This design was run with a modified .lib file in place of the original IHP SG13G2 PDK's. Gate delays, capacitances and power were changed (see the excerpt below), so these are not the results of the original IHP SG13G2. The PDK's .lef, .gds and wire RC files are unchanged.

`src/rtl/rtmc_pkg.sv`:
```
// Shared definitions for the multi-channel stepper controller: register map,
// CTRL layout, coil phase table and phase-index stepping.
package rtmc_pkg;

    localparam logic [1:0] REG_CTRL   = 2'd0;
    localparam logic [1:0] REG_PERIOD = 2'd1;
    localparam logic [1:0] REG_COUNT  = 2'd2;
    localparam logic [1:0] REG_STATUS = 2'd3;

    localparam logic [7:0] ADDR_POS  = 8'hFE;
    localparam logic [7:0] ADDR_GPIO = 8'hFF;

    localparam int CTRL_DIR  = 0;
    localparam int CTRL_HALF = 1;
    localparam int CTRL_OE   = 2;
    localparam int CTRL_HOLD = 3;

    typedef struct packed {
        logic hold;
        logic oe;
        logic half;
        logic dir;
    } ctrl_t;

    // Index 0 is the rightmost entry: 1000,1100,0100,0110,0010,0011,0001,1001
    localparam logic [7:0][3:0] PHASE_TAB = {
        4'b1001, 4'b0001, 4'b0011, 4'b0010,
        4'b0110, 4'b0100, 4'b1100, 4'b1000
    };

    function automatic logic [2:0] next_idx(input logic [2:0] idx,
                                            input logic dir,
                                            input logic half);
        logic [2:0] d;
        d = half ? 3'd1 : 3'd2;
        return dir ? idx - d : idx + d;
    endfunction

endpackage

```
`src/rtl/rtmc_step_chan.sv`:
```
// One motor channel: step timer, remaining-step count, signed position,
// phase index and busy/done/estop status.
module rtmc_step_chan
    import rtmc_pkg::*;
#(
    parameter int DATA_W = 16
) (
    input  logic              clk,
    input  logic              rst,
    input  logic              wr_ctrl,
    input  logic              wr_period,
    input  logic              wr_count,
    input  logic              wr_status,
    input  logic              rd_status,
    input  logic [DATA_W-1:0] wdat,
    input  logic              estop_evt,
    output ctrl_t             ctrl,
    output logic [DATA_W-1:0] period,
    output logic [DATA_W-1:0] remaining,
    output logic [DATA_W-1:0] position,
    output logic [DATA_W-1:0] status,
    output logic              done,
    output logic [3:0]        mc,
    output logic [3:0]        mc_oe
);

    logic [DATA_W-1:0] timer;
    logic [DATA_W-1:0] reload;
    logic [2:0]        idx;
    logic [2:0]        idx_mv;
    logic              busy;
    logic              estop;
    logic              step;
    logic              move;

    // PERIOD of 0 behaves like 1, so the reload value saturates at 0
    assign reload = (period == '0) ? '0 : period - DATA_W'(1);
    assign step   = busy && (timer == '0);
    assign move   = step && !estop_evt;
    assign idx_mv = move ? next_idx(idx, ctrl.dir, ctrl.half) : idx;

    always_ff @(posedge clk) begin
        if (rst) begin
            ctrl      <= '0;
            period    <= '0;
            remaining <= '0;
            position  <= '0;
            timer     <= '0;
            idx       <= '0;
            busy      <= 1'b0;
            done      <= 1'b0;
            estop     <= 1'b0;
        end else begin
            // Clears come first so a same-cycle set event is never lost
            if (rd_status) begin
                done  <= 1'b0;
                estop <= 1'b0;
            end

            if (estop_evt) begin
                remaining <= '0;
                busy      <= 1'b0;
                estop     <= 1'b1;
            end else if (wr_count) begin
                remaining <= wdat;
                busy      <= (wdat != '0);
                timer     <= reload;
            end else if (step) begin
                remaining <= remaining - DATA_W'(1);
                timer     <= reload;
                if (remaining == DATA_W'(1)) begin
                    busy <= 1'b0;
                    done <= 1'b1;
                end
            end else if (busy) begin
                timer <= timer - DATA_W'(1);
            end

            idx <= (wr_ctrl && !wdat[CTRL_HALF]) ? {idx_mv[2:1], 1'b0} : idx_mv;

            if (wr_status)
                position <= '0;
            else if (move)
                position <= ctrl.dir ? position - DATA_W'(1) : position + DATA_W'(1);

            if (wr_ctrl) begin
                ctrl.dir  <= wdat[CTRL_DIR];
                ctrl.half <= wdat[CTRL_HALF];
                ctrl.oe   <= wdat[CTRL_OE];
                ctrl.hold <= wdat[CTRL_HOLD];
            end
            if (wr_period)
                period <= wdat;
        end
    end

    assign status = DATA_W'({idx, 2'b00, estop, done, busy});
    assign mc     = (busy || ctrl.hold) ? PHASE_TAB[idx] : 4'b0000;
    assign mc_oe  = {4{ctrl.oe}};

endmodule

```
`src/rtl/rtmc_mchan_ctrl.sv`:
```
// Multi-channel stepper controller: register decode, read mux, ack,
// gpi synchroniser with e-stop edge detect, and NCH step-engine channels.
module rtmc_mchan_ctrl
    import rtmc_pkg::*;
#(
    parameter int ADDR_W = 8,
    parameter int DATA_W = 16,
    parameter int NCH    = 2,
    parameter int PH_W   = 4
) (
    input  logic                clk,
    input  logic                rst,
    input  logic [ADDR_W-1:0]   reg_addr,
    input  logic [DATA_W-1:0]   reg_wdat,
    input  logic                reg_wr,
    input  logic                reg_rd,
    output logic [DATA_W-1:0]   reg_rdat,
    output logic                reg_ack,
    input  logic [3:0]          gpi,
    output logic [3:0]          gpo,
    output logic [NCH*PH_W-1:0] mc,
    output logic [NCH*PH_W-1:0] mc_oe,
    output logic                irq
);

    logic [3:0]                   gpi_s1;
    logic [3:0]                   gpi_s2;
    logic                         estop_prev;
    logic                         estop_evt;
    logic [NCH-1:0][DATA_W-1:0]   ch_ctrl;
    logic [NCH-1:0][DATA_W-1:0]   ch_period;
    logic [NCH-1:0][DATA_W-1:0]   ch_rem;
    logic [NCH-1:0][DATA_W-1:0]   ch_pos;
    logic [NCH-1:0][DATA_W-1:0]   ch_status;
    logic [NCH-1:0]               ch_done;
    logic [ADDR_W-3:0]            ch_sel;
    logic [1:0]                   reg_off;
    logic                         rd_only;
    logic [DATA_W-1:0]            rd_mux;

    assign ch_sel    = reg_addr[ADDR_W-1:2];
    assign reg_off   = reg_addr[1:0];
    // A simultaneous write wins: no read side effects, rdat returns 0
    assign rd_only   = reg_rd && !reg_wr;
    assign estop_evt = gpi_s2[0] && !estop_prev;

    for (genvar c = 0; c < NCH; c++) begin : g_ch
        logic  hit;
        ctrl_t ctrl;

        assign hit = (ch_sel == (ADDR_W-2)'(c));

        rtmc_step_chan #(.DATA_W(DATA_W)) u_chan (
            .clk       (clk),
            .rst       (rst),
            .wr_ctrl   (reg_wr && hit && (reg_off == REG_CTRL)),
            .wr_period (reg_wr && hit && (reg_off == REG_PERIOD)),
            .wr_count  (reg_wr && hit && (reg_off == REG_COUNT)),
            .wr_status (reg_wr && hit && (reg_off == REG_STATUS)),
            .rd_status (rd_only && hit && (reg_off == REG_STATUS)),
            .wdat      (reg_wdat),
            .estop_evt (estop_evt),
            .ctrl      (ctrl),
            .period    (ch_period[c]),
            .remaining (ch_rem[c]),
            .position  (ch_pos[c]),
            .status    (ch_status[c]),
            .done      (ch_done[c]),
            .mc        (mc[c*PH_W +: PH_W]),
            .mc_oe     (mc_oe[c*PH_W +: PH_W])
        );

        assign ch_ctrl[c] = DATA_W'(ctrl);
    end

    always_comb begin
        rd_mux = '0;
        if (reg_addr == ADDR_W'(ADDR_GPIO)) begin
            rd_mux = DATA_W'({gpo, gpi_s2});
        end else if (reg_addr == ADDR_W'(ADDR_POS)) begin
            rd_mux = ch_pos[0];
        end else begin
            for (int c = 0; c < NCH; c++) begin
                if (ch_sel == (ADDR_W-2)'(c)) begin
                    case (reg_off)
                        REG_CTRL:   rd_mux = ch_ctrl[c];
                        REG_PERIOD: rd_mux = ch_period[c];
                        REG_COUNT:  rd_mux = ch_rem[c];
                        default:    rd_mux = ch_status[c];
                    endcase
                end
            end
        end
    end

    always_ff @(posedge clk) begin
        if (rst) begin
            reg_ack    <= 1'b0;
            reg_rdat   <= '0;
            gpo        <= '0;
            gpi_s1     <= '0;
            gpi_s2     <= '0;
            estop_prev <= 1'b0;
        end else begin
            gpi_s1     <= gpi;
            gpi_s2     <= gpi_s1;
            estop_prev <= gpi_s2[0];
            reg_ack    <= reg_wr || reg_rd;
            reg_rdat   <= rd_only ? rd_mux : '0;
            if (reg_wr && (reg_addr == ADDR_W'(ADDR_GPIO)))
                gpo <= reg_wdat[3:0];
        end
    end

    assign irq = |ch_done;

endmodule

```
`config.mk`:
```
export PLATFORM = ihp-sg13g2
export DESIGN_NAME = rtmc_mchan_ctrl
export DESIGN_NICKNAME = d
export VERILOG_FILES = /design/src/rtl/rtmc_pkg.sv /design/src/rtl/rtmc_step_chan.sv /design/src/rtl/rtmc_mchan_ctrl.sv
export SDC_FILE = /design/constraint.sdc
export NUM_CORES = 1
export LEC_CHECK = 0
export BUFFER_PORTS_ARGS = -buffer_cell sg13g2_buf_2
export CAP_MARGIN = 40
export CORE_MARGIN = 25
export CORE_UTILIZATION = 57
export CTS_CLUSTER_DIAMETER = 40
export DETAILED_ROUTE_END_ITERATION = 10
export GPL_ROUTABILITY_DRIVEN = 0
export GPL_TIMING_DRIVEN = 1
export HOLD_SLACK_MARGIN = 0.06
export LIB_FILES = /design/modified/sg13g2_stdcell_typ_1p20V_25C.lib
export PLACE_DENSITY = 0.91
export SLEW_MARGIN = 20
export SYNTH_ARGS = -nofsm -noshare
export SYNTH_HDL_FRONTEND = slang
export SYNTH_HIERARCHICAL = 1
export SYNTH_SLANG_ARGS = --single-unit
```
`constraint.sdc`:
```
create_clock -name clk -period 1.26 [get_ports clk]
set_input_delay 0 -clock clk [delete_from_list [all_inputs] [get_ports clk]]
set_output_delay 0 -clock clk [all_outputs]
set_load 0.05 [all_outputs]
```
`ihp-sg13g2_excerpts/config.mk`:
```
# Excerpt of ihp-sg13g2/config.mk
# A value set with ?= is a default, which the design's own settings replace.
export DONT_USE_CELLS += \
sg13g2_lgcp_1 \
sg13g2_sighold \
sg13g2_slgcp_1 \
sg13g2_dfrbp_2
export IO_PLACER_V ?= Metal2
export IO_PLACER_H ?= Metal3
export CORE_MARGIN ?= 17.5
export PLACE_DENSITY ?= 0.65
export MIN_ROUTING_LAYER    ?= Metal2
export MAX_ROUTING_LAYER    ?= Metal5
```
`ihp-sg13g2_excerpts/tech.lef`:
```
# Excerpt of ihp-sg13g2/lef/sg13g2_tech.lef
LAYER Metal1
  TYPE ROUTING ;
  DIRECTION HORIZONTAL ;
  PITCH 0.42 ;
  WIDTH 0.16 ;
END Metal1
LAYER Metal2
  TYPE ROUTING ;
  DIRECTION VERTICAL ;
  PITCH 0.48 ;
  WIDTH 0.20 ;
END Metal2
LAYER Metal3
  TYPE ROUTING ;
  DIRECTION HORIZONTAL ;
  PITCH 0.42 ;
  WIDTH 0.20 ;
END Metal3
LAYER Metal4
  TYPE ROUTING ;
  DIRECTION VERTICAL ;
  PITCH 0.48 ;
  WIDTH 0.20 ;
END Metal4
LAYER Metal5
  TYPE ROUTING ;
  DIRECTION HORIZONTAL ;
  PITCH 0.42 ;
  WIDTH 0.20 ;
END Metal5
# Excerpt of ihp-sg13g2/lef/sg13g2_stdcell.lef
SITE CoreSite
  CLASS CORE ;
  SIZE 0.48 BY 3.78 ;
END CoreSite
```
`ihp-sg13g2_excerpts/setRC.tcl`:
```
# Excerpt of ihp-sg13g2/setRC.tcl
# Resistance in kohm and capacitance in pF, per um of wire. Final timing uses extracted values instead.
set_layer_rc -layer Metal2 -resistance 2.53519E-03 -capacitance 1.69121E-04
set_layer_rc -layer Metal3 -resistance 1.54329E-03 -capacitance 1.82832E-04
set_layer_rc -layer Metal4 -resistance 6.31424E-04 -capacitance 1.66454E-04
set_layer_rc -layer Metal5 -resistance 6.84051E-04 -capacitance 8.57431E-05
set_wire_rc -signal -resistance 2.07259E-03 -capacitance 1.73072E-04
set_wire_rc -clock -resistance 2.48603E-03 -capacitance 1.44812E-04
```
`ihp-sg13g2_excerpts/modified/cells.lib`:
```
/* Modified .lib (not the original IHP SG13G2 values) */
/* An excerpt, not the whole library; the values are the modified ones that the flow read. Cells:
   for some kinds of gate, the type with the most instances after synthesis (run 1). It also covers
   part of the worst setup path after layout (run 1). Delay tables are given for some arcs of that
   path, cut to the rows and columns near its slews and loads. Where several tables fit an arc's
   edges, the slowest sets its delay; tables that set no delay on this path are left out. The other
   tables are samples, cut to their first index points. Other cells, attributes and tables are
   omitted. */
/* /design/modified/sg13g2_stdcell_typ_1p20V_25C.lib (modified) */
library (sg13g2_stdcell_typ_1p20V_25C) {
  delay_model : table_lookup;
  capacitive_load_unit (1,pf);
  leakage_power_unit : "1pW";
  time_unit : "1ns";
  voltage_unit : "1V";
  input_threshold_pct_fall : 50;
  input_threshold_pct_rise : 50;
  nom_voltage : 1.2;
  output_threshold_pct_fall : 50;
  output_threshold_pct_rise : 50;
  slew_lower_threshold_pct_fall : 20;
  slew_lower_threshold_pct_rise : 20;
  slew_upper_threshold_pct_fall : 80;
  slew_upper_threshold_pct_rise : 80;
  power_lut_template (POWER_7x7ds1) {
    variable_1 : input_transition_time;
    variable_2 : total_output_net_capacitance;
  }
  lu_table_template (TIMING_DELAY_7x7ds1) {
    variable_1 : input_net_transition;
    variable_2 : total_output_net_capacitance;
  }
  power_lut_template (passive_POWER_7x1ds1) {
    variable_1 : input_transition_time;
  }
  cell (sg13g2_a21oi_1) {
    area : 9.072;
    cell_leakage_power : 141.951;
    pin (Y) {
      direction : "output";
      function : "!((A1*A2)+B1)";
      max_capacitance : 0.3;
      timing () {
        related_pin : "A1";
        timing_sense : negative_unate;
        timing_type : combinational;
        cell_rise (TIMING_DELAY_7x7ds1) {
          index_1 ("0.0186, 0.0966");
          index_2 ("0.001, 0.0234, 0.039");
          values ( \
            "0.0314298, 0.119731, 0.180053", \
            "0.048674, 0.141479, 0.202085" \
          );
        }
      }
      internal_power () {
        related_pin : "B1";
        rise_power (POWER_7x7ds1) {
          index_1 ("0.0186, 0.0966");
          index_2 ("0.001, 0.0234");
          values ( \
            "0.00189611, 0.00227442", \
            "0.00184585, 0.00206401" \
          );
        }
      }
    }
    pin (A1) {
      direction : "input";
      capacitance : 0.00346601;
    }
    pin (A2) {
      direction : "input";
      capacitance : 0.00350691;
    }
    pin (B1) {
      direction : "input";
      capacitance : 0.00331003;
    }
  }
  cell (sg13g2_and2_1) {
    area : 9.072;
    cell_leakage_power : 243.57;
    pin (X) {
      direction : "output";
      function : "(A*B)";
      max_capacitance : 0.3;
      timing () {
        related_pin : "A";
        timing_sense : positive_unate;
        timing_type : combinational;
        cell_rise (TIMING_DELAY_7x7ds1) {
          index_1 ("0.0186, 0.0966");
          index_2 ("0.001, 0.0234");
          values ( \
            "0.0384525, 0.0783476", \
            "0.0571226, 0.0975821" \
          );
        }
      }
    }
    pin (A) {
      direction : "input";
      capacitance : 0.0030765;
    }
    pin (B) {
      direction : "input";
      capacitance : 0.00306871;
    }
  }
  cell (sg13g2_buf_1) {
    area : 7.2576;
    cell_leakage_power : 191.952;
    pin (X) {
      direction : "output";
      function : "A";
      max_capacitance : 0.3;
      timing () {
        related_pin : "A";
        timing_sense : positive_unate;
        timing_type : combinational;
        cell_rise (TIMING_DELAY_7x7ds1) {
          index_1 ("0.0966, 0.174, 0.3294");
          index_2 ("0.001, 0.0234");
          values ( \
            "0.0887825, 0.159674", \
            "0.111053, 0.182734", \
            "0.142212, 0.216893" \
          );
        }
      }
    }
    pin (A) {
      direction : "input";
      capacitance : 0.00221812;
    }
  }
  cell (sg13g2_buf_4) {
    area : 14.5152;
    pin (X) {
      direction : "output";
      function : "A";
      max_capacitance : 1.2;
      timing () {
        related_pin : "A";
        timing_sense : positive_unate;
        timing_type : combinational;
        cell_fall (TIMING_DELAY_7x7ds1) {
          index_1 ("0.0966, 0.174");
          index_2 ("0.001, 0.0936");
          values ( \
            "0.106834, 0.176609", \
            "0.133242, 0.205248" \
          );
        }
      }
    }
    pin (A) {
      direction : "input";
      capacitance : 0.00362811;
    }
  }
  cell (sg13g2_dfrbpq_1) {
    area : 48.9888;
    cell_leakage_power : 479.885;
    pin (Q) {
      direction : "output";
      function : "IQ";
      max_capacitance : 0.3;
      timing () {
        related_pin : "CLK";
        timing_sense : non_unate;
        timing_type : rising_edge;
        cell_fall (TIMING_DELAY_7x7ds1) {
          index_1 ("0.0186, 0.0966, 0.174");
          index_2 ("0.001, 0.0234, 0.039");
          values ( \
            "0.174342, 0.236303, 0.275416", \
            "0.21684, 0.278944, 0.318211", \
            "0.24541, 0.307481, 0.346705" \
          );
        }
      }
    }
    pin (CLK) {
      direction : "input";
      capacitance : 0.00376676;
      internal_power () {
        rise_power (passive_POWER_7x1ds1) {
          index_1 ("0.0186, 0.0966, 0.174");
          values ( \
            "0.00894791, 0.00863501, 0.00865639" \
          );
        }
      }
    }
    pin (D) {
      direction : "input";
      capacitance : 0.00193068;
    }
    pin (RESET_B) {
      direction : "input";
      capacitance : 0.00691786;
    }
    ff (IQ,IQN) {
      clear : "RESET_B'";
      clocked_on : "CLK";
      next_state : "D";
    }
  }
  cell (sg13g2_inv_1) {
    area : 5.4432;
    cell_leakage_power : 95.7649;
    pin (Y) {
      direction : "output";
      function : "!(A)";
      max_capacitance : 0.3;
      timing () {
        related_pin : "A";
        timing_sense : negative_unate;
        timing_type : combinational;
        cell_rise (TIMING_DELAY_7x7ds1) {
          index_1 ("0.0186, 0.0966, 0.174");
          index_2 ("0.001, 0.0234, 0.039");
          values ( \
            "0.0121332, 0.0500892, 0.0756008", \
            "0.0235017, 0.0751536, 0.101682", \
            "0.029181, 0.0950077, 0.12463" \
          );
        }
      }
    }
    pin (A) {
      direction : "input";
      capacitance : 0.00289612;
    }
  }
  cell (sg13g2_mux2_1) {
    area : 18.144;
    cell_leakage_power : 492.678;
    pin (X) {
      direction : "output";
      function : "(!S*A0)+(S*A1)";
      max_capacitance : 0.3;
      timing () {
        related_pin : "S";
        timing_sense : negative_unate;
        timing_type : combinational;
        when : "(A0 * !A1)";
        cell_fall (TIMING_DELAY_7x7ds1) {
          index_1 ("0.174, 0.3294");
          index_2 ("0.001, 0.0234");
          values ( \
            "0.168141, 0.225463", \
            "0.19469, 0.252094" \
          );
        }
      }
      internal_power () {
        related_pin : "S";
        rise_power (POWER_7x7ds1) {
          index_1 ("0.0186, 0.0966, 0.174");
          index_2 ("0.001, 0.0234");
          values ( \
            "0.00762449, 0.00794419", \
            "0.00754776, 0.00785125", \
            "0.00752155, 0.00776557" \
          );
        }
      }
    }
    pin (A0) {
      direction : "input";
      capacitance : 0.00305861;
    }
    pin (A1) {
      direction : "input";
      capacitance : 0.00317307;
    }
    pin (S) {
      direction : "input";
      capacitance : 0.00555534;
    }
  }
  cell (sg13g2_nand2_1) {
    area : 7.2576;
    cell_leakage_power : 143.805;
    pin (Y) {
      direction : "output";
      function : "!(A*B)";
      max_capacitance : 0.3;
      timing () {
        related_pin : "A";
        timing_sense : negative_unate;
        timing_type : combinational;
        cell_rise (TIMING_DELAY_7x7ds1) {
          index_1 ("0.0186, 0.0966");
          index_2 ("0.001, 0.0234");
          values ( \
            "0.0174929, 0.0668824", \
            "0.0336533, 0.099725" \
          );
        }
      }
    }
    pin (A) {
      direction : "input";
      capacitance : 0.00389601;
    }
    pin (B) {
      direction : "input";
      capacitance : 0.00402046;
    }
  }
  cell (sg13g2_nor2_1) {
    area : 7.2576;
    cell_leakage_power : 126.044;
    pin (Y) {
      direction : "output";
      function : "!(A+B)";
      max_capacitance : 0.3;
    }
    pin (A) {
      direction : "input";
      capacitance : 0.00294946;
    }
    pin (B) {
      direction : "input";
      capacitance : 0.00283149;
    }
  }
  cell (sg13g2_nor4_1) {
    area : 10.8864;
    pin (Y) {
      direction : "output";
      function : "!(A+B+C+D)";
      max_capacitance : 0.3;
      timing () {
        related_pin : "D";
        timing_sense : negative_unate;
        timing_type : combinational;
        cell_rise (TIMING_DELAY_7x7ds1) {
          index_1 ("0.0186, 0.0966, 0.174");
          index_2 ("0.001, 0.0234");
          values ( \
            "0.0598772, 0.286175", \
            "0.0804219, 0.307574", \
            "0.0963791, 0.33034" \
          );
        }
      }
    }
    pin (A) {
      direction : "input";
      capacitance : 0.00289715;
    }
    pin (B) {
      direction : "input";
      capacitance : 0.00291291;
    }
    pin (C) {
      direction : "input";
      capacitance : 0.00288316;
    }
    pin (D) {
      direction : "input";
      capacitance : 0.00274761;
    }
  }
  cell (sg13g2_o21ai_1) {
    area : 9.072;
    cell_leakage_power : 139.304;
    pin (Y) {
      direction : "output";
      function : "!((A1+A2)*B1)";
      max_capacitance : 0.3;
      timing () {
        related_pin : "A1";
        timing_sense : negative_unate;
        timing_type : combinational;
        cell_rise (TIMING_DELAY_7x7ds1) {
          index_1 ("0.0186, 0.0966");
          index_2 ("0.001, 0.0234, 0.039");
          values ( \
            "0.0401049, 0.134176, 0.19859", \
            "0.057209, 0.153619, 0.218203" \
          );
        }
      }
    }
    pin (A1) {
      direction : "input";
      capacitance : 0.00431558;
    }
    pin (A2) {
      direction : "input";
      capacitance : 0.00427597;
    }
    pin (B1) {
      direction : "input";
      capacitance : 0.00410833;
    }
  }
  cell (sg13g2_or3_1) {
    area : 12.7008;
    cell_leakage_power : 188.981;
    pin (X) {
      direction : "output";
      function : "(A+B+C)";
      max_capacitance : 0.3;
      timing () {
        related_pin : "A";
        timing_sense : positive_unate;
        timing_type : combinational;
        cell_rise (TIMING_DELAY_7x7ds1) {
          index_1 ("0.0186, 0.0966, 0.174");
          index_2 ("0.001, 0.0234");
          values ( \
            "0.0574552, 0.117655", \
            "0.0938434, 0.154395", \
            "0.118583, 0.180106" \
          );
        }
      }
    }
    pin (A) {
      direction : "input";
      capacitance : 0.00254235;
    }
    pin (B) {
      direction : "input";
      capacitance : 0.00247708;
    }
    pin (C) {
      direction : "input";
      capacitance : 0.00235502;
    }
  }
  cell (sg13g2_tiehi) {
    area : 7.2576;
    cell_leakage_power : 71.4213;
    pin (L_HI) {
      direction : "output";
      function : "1";
    }
  }
  cell (sg13g2_xnor2_1) {
    area : 14.5152;
    cell_leakage_power : 249.302;
    pin (Y) {
      direction : "output";
      function : "!(A^B)";
      max_capacitance : 0.3;
      timing () {
        related_pin : "A";
        timing_sense : non_unate;
        timing_type : combinational;
        cell_rise (TIMING_DELAY_7x7ds1) {
          index_1 ("0.0186, 0.0966");
          index_2 ("0.001, 0.0234");
          values ( \
            "0.0456927, 0.156589", \
            "0.0688278, 0.18361" \
          );
        }
      }
    }
    pin (A) {
      direction : "input";
      capacitance : 0.00747698;
    }
    pin (B) {
      direction : "input";
      capacitance : 0.00676745;
    }
  }
}
```
# results with the modified .lib
== Cells and area after synthesis (run 1), for the excerpt's cell types ==
{| class="wikitable"
|+ Instances and area
! library cell !! number !! total area (µm²)
|-
| dfrbpq_1 || 178 || 8,720.0
|-
| a21oi_1 || 142 || 1,288.2
|-
| buf_1 || 136 || 987.0
|-
| nor2_1 || 106 || 769.3
|-
| o21ai_1 || 91 || 825.6
|-
| nand2_1 || 87 || 631.4
|-
| mux2_1 || 62 || 1,124.9
|-
| xnor2_1 || 54 || 783.8
|-
| nor4_1 || 45 || 489.9
|-
| inv_1 || 42 || 228.6
|-
| and2_1 || 34 || 308.4
|-
| or3_1 || 20 || 254.0
|-
| buf_4 || 12 || 174.2
|-
| tiehi || 3 || 21.8
|-
| other types (26) || 445 || 5,199.8
|-
| total || 1,457 || 21,807.0
|}

== Worst setup path after layout (run 1), arc by arc ==
With extracted wires. A load is pins plus wire; the timer also models wire resistance, so a delay can differ from the table's value at that load.

* Kind: flip-flop to flip-flop
* Clock arrival at the launching flip-flop: 0.4003 ns

{| class="wikitable"
|+ Arcs
! library cell !! arc !! transitions !! wire delay to the input (ns) !! slew at the input (ns) !! fanout !! load (pF) !! cell delay (ns) !! output arrival (ns)
|-
| dfrbpq_1 || CLK to Q || rise to fall || 0.0000 || 0.0297 || 2 || 0.0110 || 0.2080 || 0.6083
|-
| nor4_2 || A to Y || fall to rise || 0.0001 || 0.0478 || 4 || 0.0293 || 0.2441 || 0.8525
|-
| buf_1 || A to X || rise to rise || 0.0004 || 0.2475 || 1 || 0.0095 || 0.1535 || 1.0064
|-
| nand4_1 || B to Y || rise to fall || 0.0002 || 0.0571 || 1 || 0.0090 || 0.1146 || 1.1211
|-
| buf_4 || A to X || fall to fall || 0.0001 || 0.1049 || 4 || 0.0264 || 0.1288 || 1.2501
|-
| nor4_1 || D to Y || fall to rise || 0.0001 || 0.0387 || 1 || 0.0159 || 0.2160 || 1.4662
|-
| mux2_1 || S to X || rise to fall || 0.0004 || 0.2635 || 1 || 0.0137 || 0.2158 || 1.6824
|-
| nand2_1 || A to Y || fall to rise || 0.0004 || 0.0574 || 1 || 0.0090 || 0.0460 || 1.7287
|}

* Data arrival time: 1.7288 ns
* Required time: 1.5217 ns
* Setup slack: -0.2071 ns

# results with the modified .lib
==> summary.txt, run 1 <==
Synth
  • Synth Area per Inst: 15.1 um^2
  • Syn Std Cell Area: 19800 um^2
  • Synthesized instance count: 1307
  • Yosys warns: 5

Placement
  • Pre-CTS setup slack: -93.4 ps
  • Estimated wirelength of the detail-placed design: 36200 um
  • Port bufs: 69

CTS
  • Clk Latency, worst-skew pair: 410 ps
  • Maximum clock insertion buffer count: 3
  • CTS Buf Count: 49
  • CTS sink cnt: 162
  • CTS tree: built
  • H-tree levels: 5
  • Clock Pin Slew Worst Setup and Hold Paths: 30 ps
  • Clk Tree Root Cell: buf_8

Cells and area
  • # nets final: 1789
  • Share of cells above drive strength 1: 15.5%
  • # fillers: 1199
  • Area growth from synthesis to layout: 28.0%
  • Diodes inserted: 0

Critical path
  • Maximum fanout along the worst path: 4
  • Critical path type: register to register
  • CP Data Arrival Time: 1730 ps
  • Critical path required time: 1520 ps
  • Worst setup EP type: register
  • Register-to-Register Path Depth: 7
  • Setup crit start kind: register

STA
  • Slew Limit Fails: 0
  • Peak Freq: 0.682 GHz
  • Setup-failing EPs final: 65
  • Setup repair after global routing missed its margin: true
  • Aggregate negative setup slack: -3130 ps
  • Final hold vios: 0
  • Slew @ Worst Pin: 328 ps
  • Layout Skew: 11.6 ps
  • Rel. slew slack: 86.9%
  • Min cycle time layout: 1470 ps
  • Pins over their fanout limit: 1
  • Tcrit/Tclk final: 116%
  • Final worst slack: -207 ps

Floorplanning
  • Core area: 33600 um^2
  • # rows: 48
  • Initial Util: 58.8%
  • Die H: 236 um
  • Die ar.: 55800 um^2
  • Die width: 236 um
  • Tap cells: 0
  • Num ports: 70

Routing
  • Drt pass-1 iters: 5
  • DRT Wirelength: 60100 um
  • Vias: 12700
  • DR DRC count: 0
  • ANT nets after route: 0
  • Wire per inst: 34.2 um
  • Initial DRC Count: 1593
  • Via density: 7.24

Power and ir drop
  • LEAKAGE: 1.00 uW
  • Max VDD drop: 0.00847 V
  • Cell Pwr Density: 441 nW/um^2
  • Overall Power: 11100 uW

Global route
  • Largest net degree at the start of global routing: 17
  • GRT overflow: 0
  • Vias in the first global route: 11100
  • First-pass GRT wire length: 80200 um
  • GRT Total Usage: 12.5%
  • Antenna violations before repair: 0

Hold path
  • WHS Path Cells: 7
  • HP Class: primary input to register

Status
  • Status: finished with violations
  • Failing checks: fanout limit, setup timing

Job
  • Max-cap check violation count: 0
[critical path, stage by stage (launching register included)]
cell,delay (ps)
dfrbpq_1,210
nor4_2,240
buf_1,150
nand4_1,110
buf_4,130
nor4_1,220
mux2_1,220
nand2_1,50
[worst paths after layout]
path                      startpoint                           end  slack, ps
max          g_ch[1].u_chan/timer[0]  g_ch[1].u_chan/remaining[15]       -210
min                      reg_addr[2]        g_ch[0].u_chan/ctrl[0]         90
max reg2reg  g_ch[1].u_chan/timer[0]  g_ch[1].u_chan/remaining[15]       -210
min reg2reg                gpi_s1[1]                     gpi_s2[1]        280
[flip-flops by register name, summed over array words and instances, names as in the netlist]
name and cells:
estop_prev 1, g_ch.u_chan/busy 2, g_ch.u_chan/ctrl 8, g_ch.u_chan/done 2
g_ch.u_chan/estop 2, g_ch.u_chan/idx 6, g_ch.u_chan/period 32, g_ch.u_chan/position 16
g_ch.u_chan/remaining 32, g_ch.u_chan/timer 32, gpi_s1 4, gpi_s2 4
gpo 4, reg_ack 1, reg_rdat 16
[layer usage]
| layer | routed length, um | global-route usage [%] | part of all wire (%) |
|---|---|---|---|
| Metal2 | 26500 | 31.6 | 44 |
| Metal5 | 400 | 0 | 0.67 |
| Metal3 | 23100 | 18.3 | 38 |
| Metal4 | 10100 | 1.77 | 17 |
[area by class of cell]
class	instances	area (um^2)	area share (%)
multi-input cells	938	10400	41.1
flip-flops and latches	162	7950	31.4
inverters	38	207	0.818
tie cells	182	1320	5.22
repair buffers	386	3890	15.4
clock buffers	51	1530	6.06
[power by group]
group	total, uW	switching, uW	internal (uW)
sequential	5670	10.2	5660
combinational	677	461	216
clock	4800	2040	2760
total	11100	2510	8630
[what timing repair did]
| action | 4_1_cts | 5_1_grt |
|---|---|---|
| hold buffers | 42 | 1 |
| setup endpoints to repair | 44 | 121 |
| hold endpoints to repair | 110 | 8 |
| pin swaps | 4 | 32 |
| setup buffers | 8 | 24 |
| gates resized for setup | 17 | 67 |
[cells in the final DEF (no fill, tap or decap), types with 5 or more instances in the layout]
cell type,n
o21ai_1,79
tielo,20
dfrbpq_2,8
or2_1,17
buf_4,18
xnor2_1,52
a22oi_1,51
nor3_1,40
nand2_2,7
buf_16,16
and2_1,28
nor4_2,28
a21oi_1,121
a221oi_1,23
mux4_1,8
tiehi,162
buf_2,109
and3_1,5
nand2_1,75
nor4_1,22
nand3b_1,11
a21o_1,6
nor3_2,14
mux2_1,56
inv_1,38
nand3_1,36
buf_8,58
or3_1,9
xor2_1,17
or4_1,17
nand2b_1,70
buf_1,195
dlygate4sd3_1,39
nor2b_1,24
nand4_1,22
nor2_2,5
nor2_1,83
dfrbpq_1,154
[per-stage QoR]
stage	area, um^2	utilization [%]	hold WS [ps]	std cells
floorplan	21100	-	55.3	1484
global placement	22400	66.5	155	1635
detailed placement	22400	66.5	158	1635
CTS	24800	73.6	60.1	1736
global route	25300	75.2	59.9	1757
finish	25300	75.2	94.0	1757
(Power assumes the default switching activity.)
==> run 2: changes to the inputs <==
--- a/config.mk
+++ b/config.mk
@@ -15,7 +15,7 @@
 export GPL_TIMING_DRIVEN = 1
 export HOLD_SLACK_MARGIN = 0.06
 export LIB_FILES = /design/modified/sg13g2_stdcell_typ_1p20V_25C.lib
-export PLACE_DENSITY = 0.91
+export PLACE_DENSITY = 0.78
 export SLEW_MARGIN = 20
 export SYNTH_ARGS = -nofsm -noshare
 export SYNTH_HDL_FRONTEND = slang
# results with the modified .lib
==> summary.txt, run 2 (same netlist as run 1, synthesis figures left out) <==
Routing
  • DRT Wirelength: 49800 um
  • Wire per inst: 28.1 um
  • DR DRC count: 0
  • ANT nets after route: 0
  • Via density: 6.32
  • Initial DRC Count: 1044
  • Vias: 11200
  • Drt pass-1 iters: 5

Placement
  • Port bufs: 69
  • Pre-CTS setup slack: -79.2 ps
  • Post-place instance area: 22600 um^2
  • Estimated wirelength of the detail-placed design: 36500 um

Floorplanning
  • Tap cells: 0
  • Die ar.: 55800 um^2
  • Core area: 33600 um^2
  • Initial Util: 58.8%
  • Die H: 236 um
  • # rows: 48
  • Num ports: 70
  • Die width: 236 um

CTS
  • Clk Latency, worst-skew pair: 400 ps
  • Clock Pin Slew Worst Setup and Hold Paths: 30 ps
  • CTS tree: built
  • CTS sink cnt: 162
  • H-tree levels: 5
  • CTS Buf Count: 49
  • Maximum clock insertion buffer count: 3
  • Clk Tree Root Cell: buf_8

STA
  • Setup-failing EPs final: 41
  • Tcrit/Tclk final: 105%
  • Peak Freq: 0.755 GHz
  • Rel. slew slack: 82.8%
  • Slew @ Worst Pin: 431 ps
  • Layout Skew: 8.62 ps
  • Min cycle time layout: 1320 ps
  • Pins over their fanout limit: 1
  • Final worst slack: -63.6 ps
  • Setup repair after global routing missed its margin: true
  • Slew Limit Fails: 0
  • Final hold vios: 0

Global route
  • GRT overflow: 0
  • First-pass GRT wire length: 74400 um
  • Antenna violations before repair: 0
  • Vias in the first global route: 10700
  • Largest net degree at the start of global routing: 17
  • GRT Total Usage: 11.5%

Cells and area
  • # fillers: 1432
  • Multi-input gate area: 10400 um^2
  • Sequential Area: 7950 um^2
  • Biggest regs: g_ch.u_chan/period (32), g_ch.u_chan/remaining (32), g_ch.u_chan/timer (32)
  • Commonest non-fill, non-tap cells in the layout: buf_1 (200), tiehi (162), dfrbpq_1 (154)
  • Share of cells above drive strength 1: 16.3%
  • # nets final: 1802
  • Area growth from synthesis to layout: 28.8%
  • Diodes inserted: 0
  • Final instance area: 25400 um^2
  • Commonest non-fill, non-tap cell in the layout: buf_1

Power and ir drop
  • Max VDD drop: 0.0133 V
  • LEAKAGE: 0.933 uW
  • Overall Power: 11000 uW
  • Cell Pwr Density: 434 nW/um^2

Critical path
  • Crit path max-delay family: simple AND/OR/NAND/NOR gates
  • Slowest CP cell: or4_1
  • Most frequent cell on the critical path: buf_8
  • Worst setup EP type: register
  • CP Data Arrival Time: 1590 ps
  • Critical path required time: 1530 ps
  • Setup crit start kind: register
  • Maximum fanout along the worst path: 8
  • Critical path type: register to register
  • Critical path, cell by cell: nor4_2 > nand3_1 > buf_8 > or4_1 > buf_8 > a21oi_2 > xnor2_1 > nor2_1
  • Crit path buf inv count: 2
  • Crit-path max cell delay: 270 ps

Status
  • Status: finished with violations
  • Failing checks: fanout limit, setup timing

Hold path
  • HP Class: primary input to register

Job
  • Max-cap check violation count: 0
## run 2: cell types whose count changed in the layout (fill, tap and decap cells not counted), sizes merged
cell and delta:
buf +20, dlygate4sd3 -6, dlygate4sd2 -1
## run 2: worst reg2reg max path: cells and delay by family, from the launching register on
family | cells | stage delay, ps
AO/OA/AOI/OAI | 1 | 50
XOR/XNOR | 1 | 70
AND/OR/NAND/NOR | 4 | 610
buffers and inverters | 2 | 260
flip-flops | 1 | 210
## run 2: path summary, 6_finish.rpt
check | slack [ps] | startpoint | endpoint | cells after the start
hold / removal | 90 | reg_addr[0] | g_ch[0].u_chan/remaining[3] | 7
setup reg to reg | -60 | g_ch[0].u_chan/timer[4] | g_ch[0].u_chan/position[8] | 8
setup / recovery | -60 | g_ch[0].u_chan/timer[4] | g_ch[0].u_chan/position[8] | 8
hold reg to reg | 270 | gpi_s1[3] | gpi_s2[3] | 1
## run 2: through the flow
step / hold WS [ps] / setup TNS, ps / instances / util [%]
5_1_grt: 89.9 / -4780 / 1770 / 75.7
2_1_floorplan: 55.3 / -344 / 1484 / -
3_5_place_dp: 157 / -1060 / 1656 / 67.3
4_1_cts: 63.2 / -494 / 1749 / 74.2
3_3_place_gp: 154 / -153 / 1656 / 67.3
6_report: 90.1 / -1280 / 1770 / 75.7
## run 2: cell type report
cell class	count	area share [%]
clock buffer	51	6.03
inverter	38	0.813
multi-input combinational	938	40.9
sequential	162	31.2
tie	182	5.19
timing repair buffer	399	15.9
## run 2: report_power, final
| group | switching (uW) | total (uW) | internal [uW] |
|---|---|---|---|
| combinational | 414 | 629 | 215 |
| clock | 1990 | 4750 | 2760 |
| sequential | 9.04 | 5670 | 5660 |
| total | 2410 | 11000 | 8630 |
## run 2: timing repair
action | in CTS | in global routing
gates cloned | 0 | 0
pin swaps | 14 | 39
setup endpoints to repair | 42 | 112
hold endpoints to repair | 90 | 8
gates resized for setup | 32 | 60
setup buffers | 10 | 21
hold buffers | 32 | 3
## run 2: per-layer routing
metal | share of wire, % | wire length (um) | up-vias | global-route usage, %
Metal2 | 49 | 24300 | 5085 | 28.5
Metal4 | 8.3 | 4120 | 18 | 0.765
Metal5 | 0.41 | 205 | - | 0.0502
Metal1 | - | - | 5444 | -
Metal3 | 43 | 21200 | 637 | 18.0
